File: config.mk
export PLATFORM = asap7
export DESIGN_NAME = uart_rx_fifo_flat
export DESIGN_NICKNAME = d
export VERILOG_FILES = /design/src/rtl/uart_pkg.sv /design/src/rtl/uart_rx_fifo_if.sv /design/src/rtl/uart_rx_fifo_sync_fifo.sv /design/src/rtl/uart_rx_fifo.sv /design/src/flat_wrapper.sv
export SDC_FILE = /design/constraint.sdc
export NUM_CORES = 1
export LEC_CHECK = 0
export ABC_AREA = 1
export BUFFER_PORTS_ARGS = -buffer_cell BUFx4_ASAP7_75t_R
export CAP_MARGIN = 25
export CELL_PAD_IN_SITES_DETAIL_PLACEMENT = 1
export CELL_PAD_IN_SITES_GLOBAL_PLACEMENT = 1
export CORE_ASPECT_RATIO = 0.7
export CORE_MARGIN = 1.5
export CORE_UTILIZATION = 46
export CORNER = TC
export CTS_CLUSTER_DIAMETER = 15
export DETAILED_ROUTE_END_ITERATION = 8
export PLACE_DENSITY_LB_ADDON = 0.25
export RECOVER_POWER = 25
export SYNTH_ARGS = -nofsm -noshare
export SYNTH_HDL_FRONTEND = slang
export SYNTH_SLANG_ARGS = --single-unit
File: constraint.sdc
# times in ps, capacitances in fF
create_clock -name clk -period 340 [get_ports clk]
set_clock_uncertainty 10 [all_clocks]
set_input_delay 34 -clock clk [delete_from_list [all_inputs] [get_ports clk]]
set_output_delay 34 -clock clk [all_outputs]
set_load 10 [all_outputs]
File: src/rtl/uart_pkg.sv
// rtl/uart_pkg.sv - receiver FSM states, oversampling constants and baud divider helper
package uart_pkg;

  typedef enum logic [2:0] {
    ST_IDLE   = 3'd0,
    ST_START  = 3'd1,
    ST_DATA   = 3'd2,
    ST_PARITY = 3'd3,
    ST_STOP   = 3'd4,
    ST_BREAK  = 3'd5
  } uart_state_e;

  localparam int OVERSAMPLE = 16;
  localparam int MID_SAMPLE = 7;

  function automatic int div_calc(input int clk_hz, input int baud);
    return clk_hz / (baud * OVERSAMPLE);
  endfunction

endpackage

File: src/rtl/uart_rx_fifo_if.sv
// rtl/uart_rx_fifo_if.sv - received-byte valid/ready stream between uart_rx_fifo and its consumer
interface uart_rx_fifo_if;
  logic [7:0] rx_data;
  logic       rx_valid;
  logic       rx_ready;

  modport master (output rx_data, output rx_valid, input rx_ready);
  modport slave  (input rx_data, input rx_valid, output rx_ready);
endinterface

File: src/rtl/uart_rx_fifo_sync_fifo.sv
// rtl/uart_rx_fifo_sync_fifo.sv - small synchronous FIFO with a registered head word
module sync_fifo #(
  parameter int WIDTH = 8,
  parameter int DEPTH = 4
) (
  input  logic             clk,
  input  logic             rst_n,
  input  logic             i_en,
  input  logic             i_push,
  input  logic [WIDTH-1:0] i_data,
  input  logic             i_pop,
  output logic             o_full,
  output logic             o_empty,
  output logic [WIDTH-1:0] o_head
);
  localparam int AW = $clog2(DEPTH);

  logic [WIDTH-1:0] r_mem [DEPTH];
  logic [WIDTH-1:0] r_head;
  logic [AW:0]      r_wr;
  logic [AW:0]      r_rd;
  logic [AW:0]      w_rd_nxt;
  logic             w_pop_ok;
  logic             w_push_ok;

  assign o_empty   = (r_wr == r_rd);
  assign o_full    = (r_wr[AW] != r_rd[AW]) && (r_wr[AW-1:0] == r_rd[AW-1:0]);
  assign w_pop_ok  = i_en && i_pop && !o_empty;
  // A pop frees a slot in the same cycle, so a full FIFO still takes the push.
  assign w_push_ok = i_en && i_push && (!o_full || w_pop_ok);
  assign w_rd_nxt  = r_rd + (AW+1)'(w_pop_ok);
  assign o_head    = r_head;

  always_ff @(posedge clk or negedge rst_n) begin
    if (!rst_n) begin
      for (int i = 0; i < DEPTH; i++) r_mem[i] <= '0;
      r_wr   <= '0;
      r_rd   <= '0;
      r_head <= '0;
    end else if (i_en) begin
      if (w_push_ok) r_mem[r_wr[AW-1:0]] <= i_data;
      r_wr <= r_wr + (AW+1)'(w_push_ok);
      r_rd <= w_rd_nxt;
      // The head follows the read pointer; a push into a (now) empty FIFO bypasses the array.
      if (w_push_ok && (r_wr == w_rd_nxt)) r_head <= i_data;
      else if (w_pop_ok)                   r_head <= r_mem[w_rd_nxt[AW-1:0]];
    end
  end

endmodule

File: src/rtl/uart_rx_fifo.sv
// rtl/uart_rx_fifo.sv - 16x oversampling UART receiver feeding a byte FIFO; UART_RX_PARITY_EN selects 8E1
module uart_rx_fifo
  import uart_pkg::*;
#(
  parameter int CLK_HZ = 50_000_000,
  parameter int BAUD   = 115200,
  parameter int DEPTH  = 4
) (
  input  logic           clk,
  input  logic           rst_n,
  input  logic           i_ce,
  input  logic           i_rx,
  input  logic           i_err_clr,
  output logic           o_frame_err,
  output logic           o_overrun,
  uart_rx_fifo_if.master m_rx
);
  localparam int DIV = div_calc(CLK_HZ, BAUD);
  localparam int TW  = $clog2(DIV);

  if (DIV < 2) begin : g_div_check
    $fatal(1, "uart_rx_fifo: CLK_HZ/(BAUD*16) must be at least 2");
  end
  if (DEPTH < 2 || DEPTH > 16 || (DEPTH & (DEPTH - 1)) != 0) begin : g_depth_check
    $fatal(1, "uart_rx_fifo: DEPTH must be a power of two in 2..16");
  end

  uart_state_e   r_state;
  uart_state_e   w_state_nxt;
  logic          r_rx_meta;
  logic          r_rx_sync;
  logic [TW-1:0] r_div_cnt;
  logic [3:0]    r_sample;
  logic [2:0]    r_bit_idx;
  logic [7:0]    r_shift;
  logic          w_tick;
  logic          w_mid;
  logic          w_restart;
  logic          w_shift;
  logic          w_push;
  logic          w_ferr_set;
  logic          w_par_ok;
  logic          w_full;
  logic          w_empty;
  logic          w_pop;
  logic          w_ovr_set;
  logic [7:0]    w_head;

  always_ff @(posedge clk or negedge rst_n) begin
    if (!rst_n) begin
      r_rx_meta <= 1'b1;
      r_rx_sync <= 1'b1;
    end else begin
      r_rx_meta <= i_rx;
      r_rx_sync <= r_rx_meta;
    end
  end

  assign w_tick = i_ce && (r_div_cnt == TW'(DIV - 1));
  assign w_mid  = w_tick && (r_sample == 4'(MID_SAMPLE));

  always_ff @(posedge clk or negedge rst_n) begin
    if (!rst_n) r_state <= ST_IDLE;
    else if (i_ce) r_state <= w_state_nxt;
  end

  always_comb begin
    w_state_nxt = r_state;
    case (r_state)
      ST_IDLE:   if (!r_rx_sync) w_state_nxt = ST_START;
      ST_START:  if (w_mid) w_state_nxt = r_rx_sync ? ST_IDLE : ST_DATA;
      ST_DATA:
        if (w_mid && r_bit_idx == 3'd7) begin
`ifdef UART_RX_PARITY_EN
          w_state_nxt = ST_PARITY;
`else
          w_state_nxt = ST_STOP;
`endif
        end
`ifdef UART_RX_PARITY_EN
      ST_PARITY: if (w_mid) w_state_nxt = ST_STOP;
`endif
      // Leaving at the stop mid-sample gives half a bit of slack for the next start edge.
      ST_STOP:   if (w_mid) w_state_nxt = r_rx_sync ? ST_IDLE : ST_BREAK;
      ST_BREAK:  if (r_rx_sync) w_state_nxt = ST_IDLE;
      default:   w_state_nxt = ST_IDLE;
    endcase
  end

  always_comb begin
    w_restart  = 1'b0;
    w_shift    = 1'b0;
    w_push     = 1'b0;
    w_ferr_set = 1'b0;
    case (r_state)
      ST_IDLE: w_restart = i_ce && !r_rx_sync;
      ST_DATA: w_shift   = w_mid;
      ST_STOP: begin
        w_push     = w_mid && r_rx_sync && w_par_ok;
        w_ferr_set = w_mid && !(r_rx_sync && w_par_ok);
      end
      default: ;
    endcase
  end

  always_ff @(posedge clk or negedge rst_n) begin
    if (!rst_n) begin
      r_div_cnt <= '0;
      r_sample  <= '0;
      r_bit_idx <= '0;
      r_shift   <= '0;
    end else if (i_ce) begin
      if (w_restart || w_tick) r_div_cnt <= '0;
      else                     r_div_cnt <= r_div_cnt + TW'(1);
      if (w_restart) begin
        r_sample  <= '0;
        r_bit_idx <= '0;
      end else begin
        if (w_tick)  r_sample  <= r_sample + 4'd1;
        if (w_shift) r_bit_idx <= r_bit_idx + 3'd1;
      end
      if (w_shift) r_shift <= {r_rx_sync, r_shift[7:1]};
    end
  end

`ifdef UART_RX_PARITY_EN
  logic r_par_ok;

  // Even parity: data bits plus parity bit carry an even number of ones.
  always_ff @(posedge clk or negedge rst_n) begin
    if (!rst_n) r_par_ok <= 1'b1;
    else if (i_ce) begin
      if (w_restart) r_par_ok <= 1'b1;
      else if (r_state == ST_PARITY && w_mid) r_par_ok <= (r_rx_sync == ^r_shift);
    end
  end
  assign w_par_ok = r_par_ok;
`else
  assign w_par_ok = 1'b1;
`endif

  sync_fifo #(.WIDTH(8), .DEPTH(DEPTH)) u_fifo (
    .clk     (clk),
    .rst_n   (rst_n),
    .i_en    (i_ce),
    .i_push  (w_push),
    .i_data  (r_shift),
    .i_pop   (m_rx.rx_ready),
    .o_full  (w_full),
    .o_empty (w_empty),
    .o_head  (w_head)
  );

  assign m_rx.rx_valid = !w_empty;
  assign m_rx.rx_data  = w_head;
  assign w_pop         = m_rx.rx_ready && !w_empty;
  assign w_ovr_set     = w_push && w_full && !w_pop;

  always_ff @(posedge clk or negedge rst_n) begin
    if (!rst_n) begin
      o_frame_err <= 1'b0;
      o_overrun   <= 1'b0;
    end else if (i_ce) begin
      if (w_ferr_set)     o_frame_err <= 1'b1;
      else if (i_err_clr) o_frame_err <= 1'b0;
      if (w_ovr_set)      o_overrun   <= 1'b1;
      else if (i_err_clr) o_overrun   <= 1'b0;
    end
  end

endmodule

File: src/flat_wrapper.sv
// flat-port wrapper written by rule: the top's interface ports become plain ports
module uart_rx_fifo_flat import uart_pkg::*;
#(
  parameter int CLK_HZ = 50_000_000,
  parameter int BAUD   = 115200,
  parameter int DEPTH  = 4
)
  (clk, rst_n, i_ce, i_rx, i_err_clr, o_frame_err, o_overrun, m_rx_rx_data, m_rx_rx_valid, m_rx_rx_ready);
  uart_rx_fifo_if m_rx_i ();
  input  logic clk;
  input  logic rst_n;
  input  logic i_ce;
  input  logic i_rx;
  input  logic i_err_clr;
  output logic o_frame_err;
  output logic o_overrun;
  output wire logic [$bits(m_rx_i.rx_data)-1:0] m_rx_rx_data;
  output wire logic [$bits(m_rx_i.rx_valid)-1:0] m_rx_rx_valid;
  input wire logic [$bits(m_rx_i.rx_ready)-1:0] m_rx_rx_ready;
  assign m_rx_rx_data = m_rx_i.rx_data;
  assign m_rx_rx_valid = m_rx_i.rx_valid;
  assign m_rx_i.rx_ready = m_rx_rx_ready;
  uart_rx_fifo #(.CLK_HZ(CLK_HZ), .BAUD(BAUD), .DEPTH(DEPTH)) u_core (.clk(clk), .rst_n(rst_n), .i_ce(i_ce), .i_rx(i_rx), .i_err_clr(i_err_clr), .o_frame_err(o_frame_err), .o_overrun(o_overrun), .m_rx(m_rx_i));
endmodule
==> flow_summary.ini, run 1 <==
[synthesis]
dominantRegCellSynth = DFFASRHQNx1
syn_area_sq_um = 61.6
synth_common_cells = DFFASRHQNx1, NAND2x1, OAI21x1
ys_warn_count = 1
synth_area_leaders = DFFASRHQNx1, OAI21x1, NAND2x1
post-synth-top-count-cell = DFFASRHQNx1
yosys.cell_types.count = 28
yosys.area.top_type = DFFASRHQNx1
yosysSeqAreaShare_pct = 44.9
synth_top_area_share_pct = 44.9
synth_seq_cells = 73
syn_inst = 419
avgSynthCellArea_sq_um = 0.147
postSynth.asyncResetShare_pct = 100

[worst_setup_path]
slowest_stage = DFFASRHQNx1
cp-start-kind = register
critPathCaptureType = register
cp.required_ps = 385
critPathBufInv = 2
path_class = reg -> reg
crit_family = simple AND/OR/NAND/NOR gates
worstPathCellList = BUFx3, XNOR2x2, NOR2x1, NAND2x1, AND2x2, AND4x2, BUFx6f, AO21x1, OAI21x1
cp_max_fo = 14
arrival_ps = 376
cp_slowest_stage_delay_ps = 66

[cells_and_area]
area_growth_pct = 16.8
drive_gt1_share_pct = 18.7
stdcell_count = 606
stdcell_area_sq_um = 71.9
diodes = 0
nFillCells = 884
fin_nets = 537

[floorplan]
fp.coreArea_sq_um = 130
die_width_um = 16.8
row_count = 35
die_area_sq_um = 213
io_pins = 17
fp.dieH_um = 12.7
initial_core_util_pct = 47.3

[outcome]
violations = max-slew violations
run_status = finished with violations

[detailed_routing]
drc = 0
wirelength_um = 1200
final_antenna_net_count = 0
wire_per_inst_um = 1.98
drt_iter0_drc = 99
viasPerCell = 6.67
drt_first_pass_iters = 3
vias = 4041

[timing]
max_slew_margin_pct = -14.4
clock.fmax_ghz = 3.02
setup_violations = 0
timing.final.crit_share_pct = 97.4
period_needed_ps = 331
drv_slew = 74
rsz0062_at_grt = yes
worstMarginPinSlew_ps = 366
finalWorstSetupSlack_ps = 8.94
hold_viol = 0

[clock_tree]
cts.reportedPaths.clkPinSlew_ps = 23
cts_tree = done
cts_buffers = 9
insertion_delay_ps = 64
clock-sinks = 73
h-tree-depth = 3
cts_buffer_depth = 2
cts-root-buf = BUFx4

[place]
place_inst = 577
place_hpwl_um = 903
post_dp_cell_area_sq_um = 68.7
place.gp.congestion = 0.559
pre_cts_slack_ps = -0.252
port_buffers = 16

[power]
p_leak_uw = 0.0525
ir_drop_v = 0.00426
power_uw = 972
power_density_nw_per_um2 = 13500

[grt]
overflow = 0
grt_pass1_vias = 3866
grtUsageTotal_pct = 7.14
grt_pass1_wl_um = 1970
grt_max_degree = 74

[worst_hold_path]
hold_class = in -> reg

[run]
maxCapViolCount = 0
stage by stage:
step	utilization, %	setup TNS (ps)	hold slack (ps)
global placement	52.8	0	36.6
finish	55.2	0	3.06
floorplan	-	-235	-2.67
detailed placement	52.8	-0.252	36.6
global route	55.2	-19.8	1.05
CTS	54.6	0	0.776
state kept, by name, summed over array words and instances (netlist names):
signal / flops
u_core.u_fifo.r_wr: 3
u_core.r_state: 3
u_core.r_bit_idx: 3
u_core.u_fifo.o_head: 8
u_core.u_fifo.r_mem: 32
u_core.r_div_cnt: 5
u_core.r_sample: 4
u_core.o_frame_err: 1
u_core.r_rx_meta: 1
u_core.r_shift: 8
u_core.r_rx_sync: 1
u_core.u_fifo.r_rd: 3
u_core.o_overrun: 1
worst reg2reg max path: stages, from the launching register on:
cell	delay, ps
DFFASRHQNx1	66
BUFx3	27
XNOR2x2	37
NOR2x1	19
NAND2x1	18
AND2x2	25
AND4x2	50
BUFx6f	32
AO21x1	26
OAI21x1	13
final timing paths:
kind                            slack [ps]                 endpoint                  start  cells after the start
worst max-delay path                     9  u_core.u_fifo.r_mem[13]  u_core.u_fifo.r_rd[2]                      9
worst min-delay path                     3         u_core.o_overrun                   i_ce                      3
worst max register to register           9  u_core.u_fifo.r_mem[13]  u_core.u_fifo.r_rd[2]                      9
worst min register to register          37         u_core.r_rx_sync       u_core.r_rx_meta                      1
max in group asynchronous              152         u_core.r_rx_sync                  rst_n                      3
min in group asynchronous               48        u_core.r_state[2]                  rst_n                      3
what timing repair did:
action	4_1_cts	5_1_grt
setup buffers	0	5
endpoints found under the hold margin	46	1
hold buffers	7	1
resized for setup	0	6
endpoints found under the setup margin	0	27
cell type report:
cell class | instances | area [sq um] | area share (%)
Clock inverter | 3 | 0.248 | 0.345
Tie cell | 73 | 3.19 | 4.44
Multi-Input combinational cell | 276 | 29.9 | 41.6
Timing Repair Buffer | 53 | 5.25 | 7.30
Sequential cell | 73 | 27.7 | 38.5
Clock buffer | 13 | 1.57 | 2.19
Tap cell | 70 | 2.04 | 2.84
Inverter | 45 | 1.98 | 2.76
report_power, final:
part	internal, uW	leakage [uW]	total (uW)	switching (uW)
sequential	248	0.0132	267	19.2
clock	88.6	0.00228	180	91.8
combinational	197	0.0370	525	328
placed cells by master, fill, tap and decap left out, types with 2 or more instances in the layout:
cell and instances:
INVx1 44, AOI21x1 18, NOR3x1 17, NAND2x2 3, BUFx6f 9, AND3x1 13, NAND3x1 10, BUFx4 24
BUFx2 10, AND2x2 6, XOR2x2 9, AND4x1 3, OAI21x1 51, NOR2x1 27, BUFx10 2, TIEHIx1 73
DFFASRHQNx1 73, BUFx3 20, XNOR2x1 2, OA21x2 6, NAND2x1 49, OR3x1 4, AO32x1 3, XNOR2x2 2
INVx4 2, AO21x1 48
per-layer routing:
layer	part of all wire (%)	routed length, um	global-route usage [%]
M6	0	0	0
M7	0	0	0
M5	1.4	17	1.27
M3	45	536	12.5
M2	44	531	19.3
M4	9.6	115	2.00
cells by family (layout without fill, tap and decap cells):
group | count (synthesis) | count (layout) | synth area share [%]
AO/OA/AOI/OAI | 127 | 127 | 21.7
XOR/XNOR | 13 | 13 | 3.43
flip-flops | 73 | 73 | 44.9
other | 1 | 73 | 0.0710
buffers and inverters | 69 | 114 | 6.89
AND/OR/NAND/NOR | 136 | 136 | 22.9
Power figures use the tool's default switching activity.
==> inputs of run 2 (changes only) <==
CORE_MARGIN = 1.2   (was 1.5)
==> flow_summary.ini, run 2 (synthesis results as in run 1) <==
[clock_tree]
clock-sinks = 73
h-tree-depth = 3
insertion_delay_ps = 64
cts-root-buf = BUFx4
cts_buffers = 9
cts.reportedPaths.clkPinSlew_ps = 24
cts_tree = done
cts_buffer_depth = 2

[worst_setup_path]
critPathCaptureType = register
critPathBufInv = 2
arrival_ps = 366
r2r_end = u_core.u_fifo.o_head[5]
worstRegToRegCells = 11
worstPathCellList = XNOR2x1, NAND2x2, OAI21x1, NOR2x2, BUFx6f, BUFx3, NOR3x1, OAI21x1, NAND2x1, NAND2x1, NAND3x1
cp_max_fo = 7
path_class = reg -> reg
cp_slowest_stage_delay_ps = 68
slowest_stage = DFFASRHQNx1
cp.required_ps = 375
reg2reg_slack_ps = 9
cp-start-kind = register
setup.worst_path.start = u_core.u_fifo.r_wr[1]
regToRegStartpoint = u_core.u_fifo.r_wr[1]
crit_family = simple AND/OR/NAND/NOR gates

[timing]
final.setup.tns_ps = 0
max_slew_margin_pct = -9.09
setup_violations = 0
hold_viol = 0
finalWorstSetupSlack_ps = 9.19
worstMarginPinSlew_ps = 349
timing.final.crit_share_pct = 97.3
rsz0062_at_grt = yes
drv_slew = 74
clock.fmax_ghz = 3.02
period_needed_ps = 331

[place]
port_buffers = 16
pre_cts_slack_ps = -2.18
place_inst = 576
place.gp.congestion = 0.582
place_hpwl_um = 896
post_dp_cell_area_sq_um = 68.7

[cells_and_area]
stdcell_count = 605
utilization_pct = 55.2
drive_gt1_share_pct = 17.8
diodes = 0
area_growth_pct = 16.7
fin_nets = 536
stdcell_area_sq_um = 71.9
largest_register_ffs = 32
final_cell_mix = DFFASRHQNx1, TIEHIx1, NAND2x1, OAI21x1, AO21x1
top_register = u_core.u_fifo.r_mem
nFillCells = 902

[power]
p_leak_uw = 0.0523
ir_drop_v = 0.00436
power_density_nw_per_um2 = 13600

[detailed_routing]
final_antenna_net_count = 0
wl_m4_um = 91
drt_iter0_drc = 61
vias = 4078
route.m3.wl_um = 555
viasPerCell = 6.74
drc = 0
drt_first_pass_iters = 4
wl_m2_um = 557
wirelength_um = 1220
wire_per_inst_um = 2.02

[worst_hold_path]
hold_path_depth = 3
min_to = u_core.r_div_cnt[0]
min_from = i_ce
hold_class = in -> reg

[grt]
grt_util_m4_pct = 2.47
grt_pass1_wl_um = 1970
grt_use_m2_pct = 20.5
top_usage_layer = M2
overflow = 0
use_m3_pct = 13.7
grtUsageTotal_pct = 7.74
grt_max_degree = 74
grt_pass1_vias = 3828

[outcome]
run_status = finished with violations
violations = max-slew violations

[floorplan]
die_area_sq_um = 196
io_pins = 17
die_width_um = 16.2
row_count = 35
fp.coreArea_sq_um = 130
initial_core_util_pct = 47.3
fp.dieH_um = 12.1

[run]
maxCapViolCount = 0
run 2: power by group:
part | internal (uW) | switching (uW)
clock network | 93.0 | 91.5
registers | 248 | 20.0
logic | 197 | 331
run 2: routing by layer:
layer	vias to the layer above	share of wire, %
M1	1522	-
M2	2360	46
M3	174	45
M4	22	7.5
M5	0	1.4
M6	0	0
M7	-	0
run 2: what timing repair did:
item	in CTS	in global routing
endpoints found under the hold margin	28	0
setup buffers	0	5
endpoints found under the setup margin	0	24
resized for setup	0	1
hold buffers	7	0
run 2: tightest hold or removal path, delay by kind of cell:
kind                   cells  cell delay, ps
AOI/OAI and AO/OA          1              20
buffers and inverters      2              39
run 2: cell type report:
| class | instances | area [sq um] | share of cell area (%) |
|---|---|---|---|
| Inverter | 45 | 1.98 | 2.76 |
| Clock buffer | 13 | 1.65 | 2.29 |
| Multi-Input combinational cell | 277 | 30.0 | 41.7 |
| Sequential cell | 73 | 27.7 | 38.5 |
| Tie cell | 73 | 3.19 | 4.44 |
| Tap cell | 70 | 2.04 | 2.84 |
| Clock inverter | 3 | 0.248 | 0.345 |
| Timing Repair Buffer | 51 | 5.09 | 7.08 |
run 2: how the worst max path moves through the flow:
stage	endpoint	slack [ps]	cells after the start
floorplan	u_core.u_fifo.o_head[3]	-24	12
global placement	u_core.u_fifo.o_head[5]	5	9
detailed placement	u_core.u_fifo.o_head[5]	-2	9
CTS	u_core.u_fifo.o_head[5]	1	9
global route	u_core.u_fifo.o_head[5]	-1	10
finish	u_core.u_fifo.o_head[5]	9	11
run 2: stage by stage:
step,hold WS [ps],power (uW)
after floorplan,-2.67,700
after global placement,36.5,785
after detailed placement,36.6,791
after CTS,1.40,975
after global routing,1.98,1020
final,3.81,980
==> inputs of run 3 (changes only) <==
CORE_UTILIZATION = 50   (was 46)
clock period = 378 ps   (was 340 ps; I/O delays follow)
==> flow_summary.ini, run 3 (synthesis results as in run 1) <==
[detailed_routing]
wire_per_inst_um = 2.13
drc = 0
vias = 3996
drt_first_pass_iters = 4
final_antenna_net_count = 0
viasPerCell = 6.84
wirelength_um = 1240
drt_iter0_drc = 127

[power]
p_leak_uw = 0.0483
ir_drop_v = 0.00411
switching_power_uw = 390
switching_share_pct = 45.7
pwr-share-clk_pct = 19.5
power_frac_seq_pct = 28.4
p_comb_share_pct = 52.1
power_density_nw_per_um2 = 12300
p_int_uw = 464

[floorplan]
fp.dieH_um = 11.7
fp.coreArea_sq_um = 117
row_count = 33
initial_core_util_pct = 52.4
io_pins = 17
die_width_um = 15.7
die_area_sq_um = 183

[grt]
overflow = 0
grt_pass1_wl_um = 1990
grt_max_degree = 74
grt_pass1_vias = 3741
grtUsageTotal_pct = 8.61

[cells_and_area]
fin_nets = 519
area_growth_pct = 13.0
top_register = u_core.u_fifo.r_mem
stdcell_count = 584
drive_gt1_share_pct = 15.3
final_cell_mix = DFFASRHQNx1, TIEHIx1, NAND2x1, OAI21x1, AO21x1
seq_area_sq_um = 27.7
utilization_pct = 59.3
largest_register_ffs = 32
multiInputGateArea_sq_um = 29.7
diodes = 0
nFillCells = 820

[place]
place_hpwl_um = 944
port_buffers = 16
place.gp.congestion = 0.592
place_inst = 562
pre_cts_slack_ps = 14.3

[worst_setup_path]
critPathCaptureType = register
cp-start-kind = register
arrival_ps = 397
reg2reg_slack_ps = 15
worstRegToRegCells = 10
cp.required_ps = 413
path_class = reg -> reg
regToRegStartpoint = u_core.u_fifo.r_wr[0]
cp_max_fo = 12
r2r_end = u_core.u_fifo.o_head[5]
setup.worst_path.start = u_core.u_fifo.r_wr[0]
cp-endpoint = u_core.u_fifo.o_head[5]

[timing]
finalWorstSetupSlack_ps = 15.1
max_slew_margin_pct = -10.2
timing.final.crit_share_pct = 96.0
setup_violations = 0
final.setup.tns_ps = 0
period_needed_ps = 363
whs_ps = 4.77
clock.fmax_ghz = 2.76
worstMarginPinSlew_ps = 353
rsz0062_at_grt = yes
drv_slew = 74
hold_viol = 0

[clock_tree]
cts.reportedPaths.clkPinSlew_ps = 23
cts_buffers = 9
insertion_delay_ps = 63
cts_buffer_depth = 2
cts_setup_buffers = 0
cts-root-buf = BUFx4
clock-sinks = 73
h-tree-depth = 3
cts_tree = done

[run]
maxCapViolCount = 0

[worst_hold_path]
hold_class = in -> reg
hold_path_depth = 3
min_from = m_rx_rx_ready

[outcome]
run_status = finished with violations
violations = max-slew violations
-- run 3: what timing repair did --
| action | 4_1_cts | 5_1_grt |
|---|---|---|
| endpoints found under the hold margin | 6 | 2 |
| hold buffers | 4 | 2 |
| resized for setup | 0 | 0 |
| endpoints found under the setup margin | 0 | 4 |
-- run 3: cell type report --
class                   count  area share, %
tie cells                  73           4.59
clock buffers              13           2.37
inverters                  45           2.85
repair buffers             35           4.57
flip-flops and latches     73           39.8
multi-input cells         276           42.7
well taps                  66           2.77
clock inverters             3          0.356
-- run 3: critical path: stages, from the launching register on --
cell         delay, ps
DFFASRHQNx1         70
XNOR2x1             40
NAND2x2             20
OAI21x1             22
NOR2x2              27
INVx1               57
AOI21x1             28
OAI21x1             14
NAND2x1             21
NAND2x1             13
NAND3x1             19
-- run 3: worst min-delay path by stage --
stage / to / slack (ps)
after global routing: u_core.o_overrun / 1
final: u_core.o_overrun / 5
after CTS: u_core.o_frame_err / 0.4
after global placement: u_core.r_rx_sync / 37
after floorplan: u_core.r_rx_meta / 1
after detailed placement: u_core.r_rx_sync / 37
-- run 3: per-layer routing --
layer / track usage [%] / wire, um / up-vias
M1: - / - / 1489
M2: 23.3 / 553 / 2287
M3: 14.9 / 557 / 200
M4: 2.54 / 114 / 20
M5: 1.73 / 18 / 0
M6: 0 / 0 / 0
M7: 0 / 0 / -
-- run 3: through the flow --
| stage | power, uW | area (sq um) |
|---|---|---|
| 3_3_place_gp | 688 | 67.3 |
| 2_1_floorplan | 630 | 64.9 |
| 3_5_place_dp | 694 | 67.3 |
| 6_report | 854 | 69.6 |
| 5_1_grt | 888 | 69.6 |
| 4_1_cts | 858 | 69.5 |
-- run 3: power by group through the flow --
| stage | Clock [uW] | Combinational, uW | Sequential [uW] |
|---|---|---|---|
| final | 167 | 445 | 243 |
| after global routing | 175 | 467 | 245 |
| after CTS | 168 | 447 | 243 |
| after detailed placement | 0 | 445 | 249 |
| after global placement | 0 | 441 | 247 |
| after floorplan | 0 | 382 | 248 |
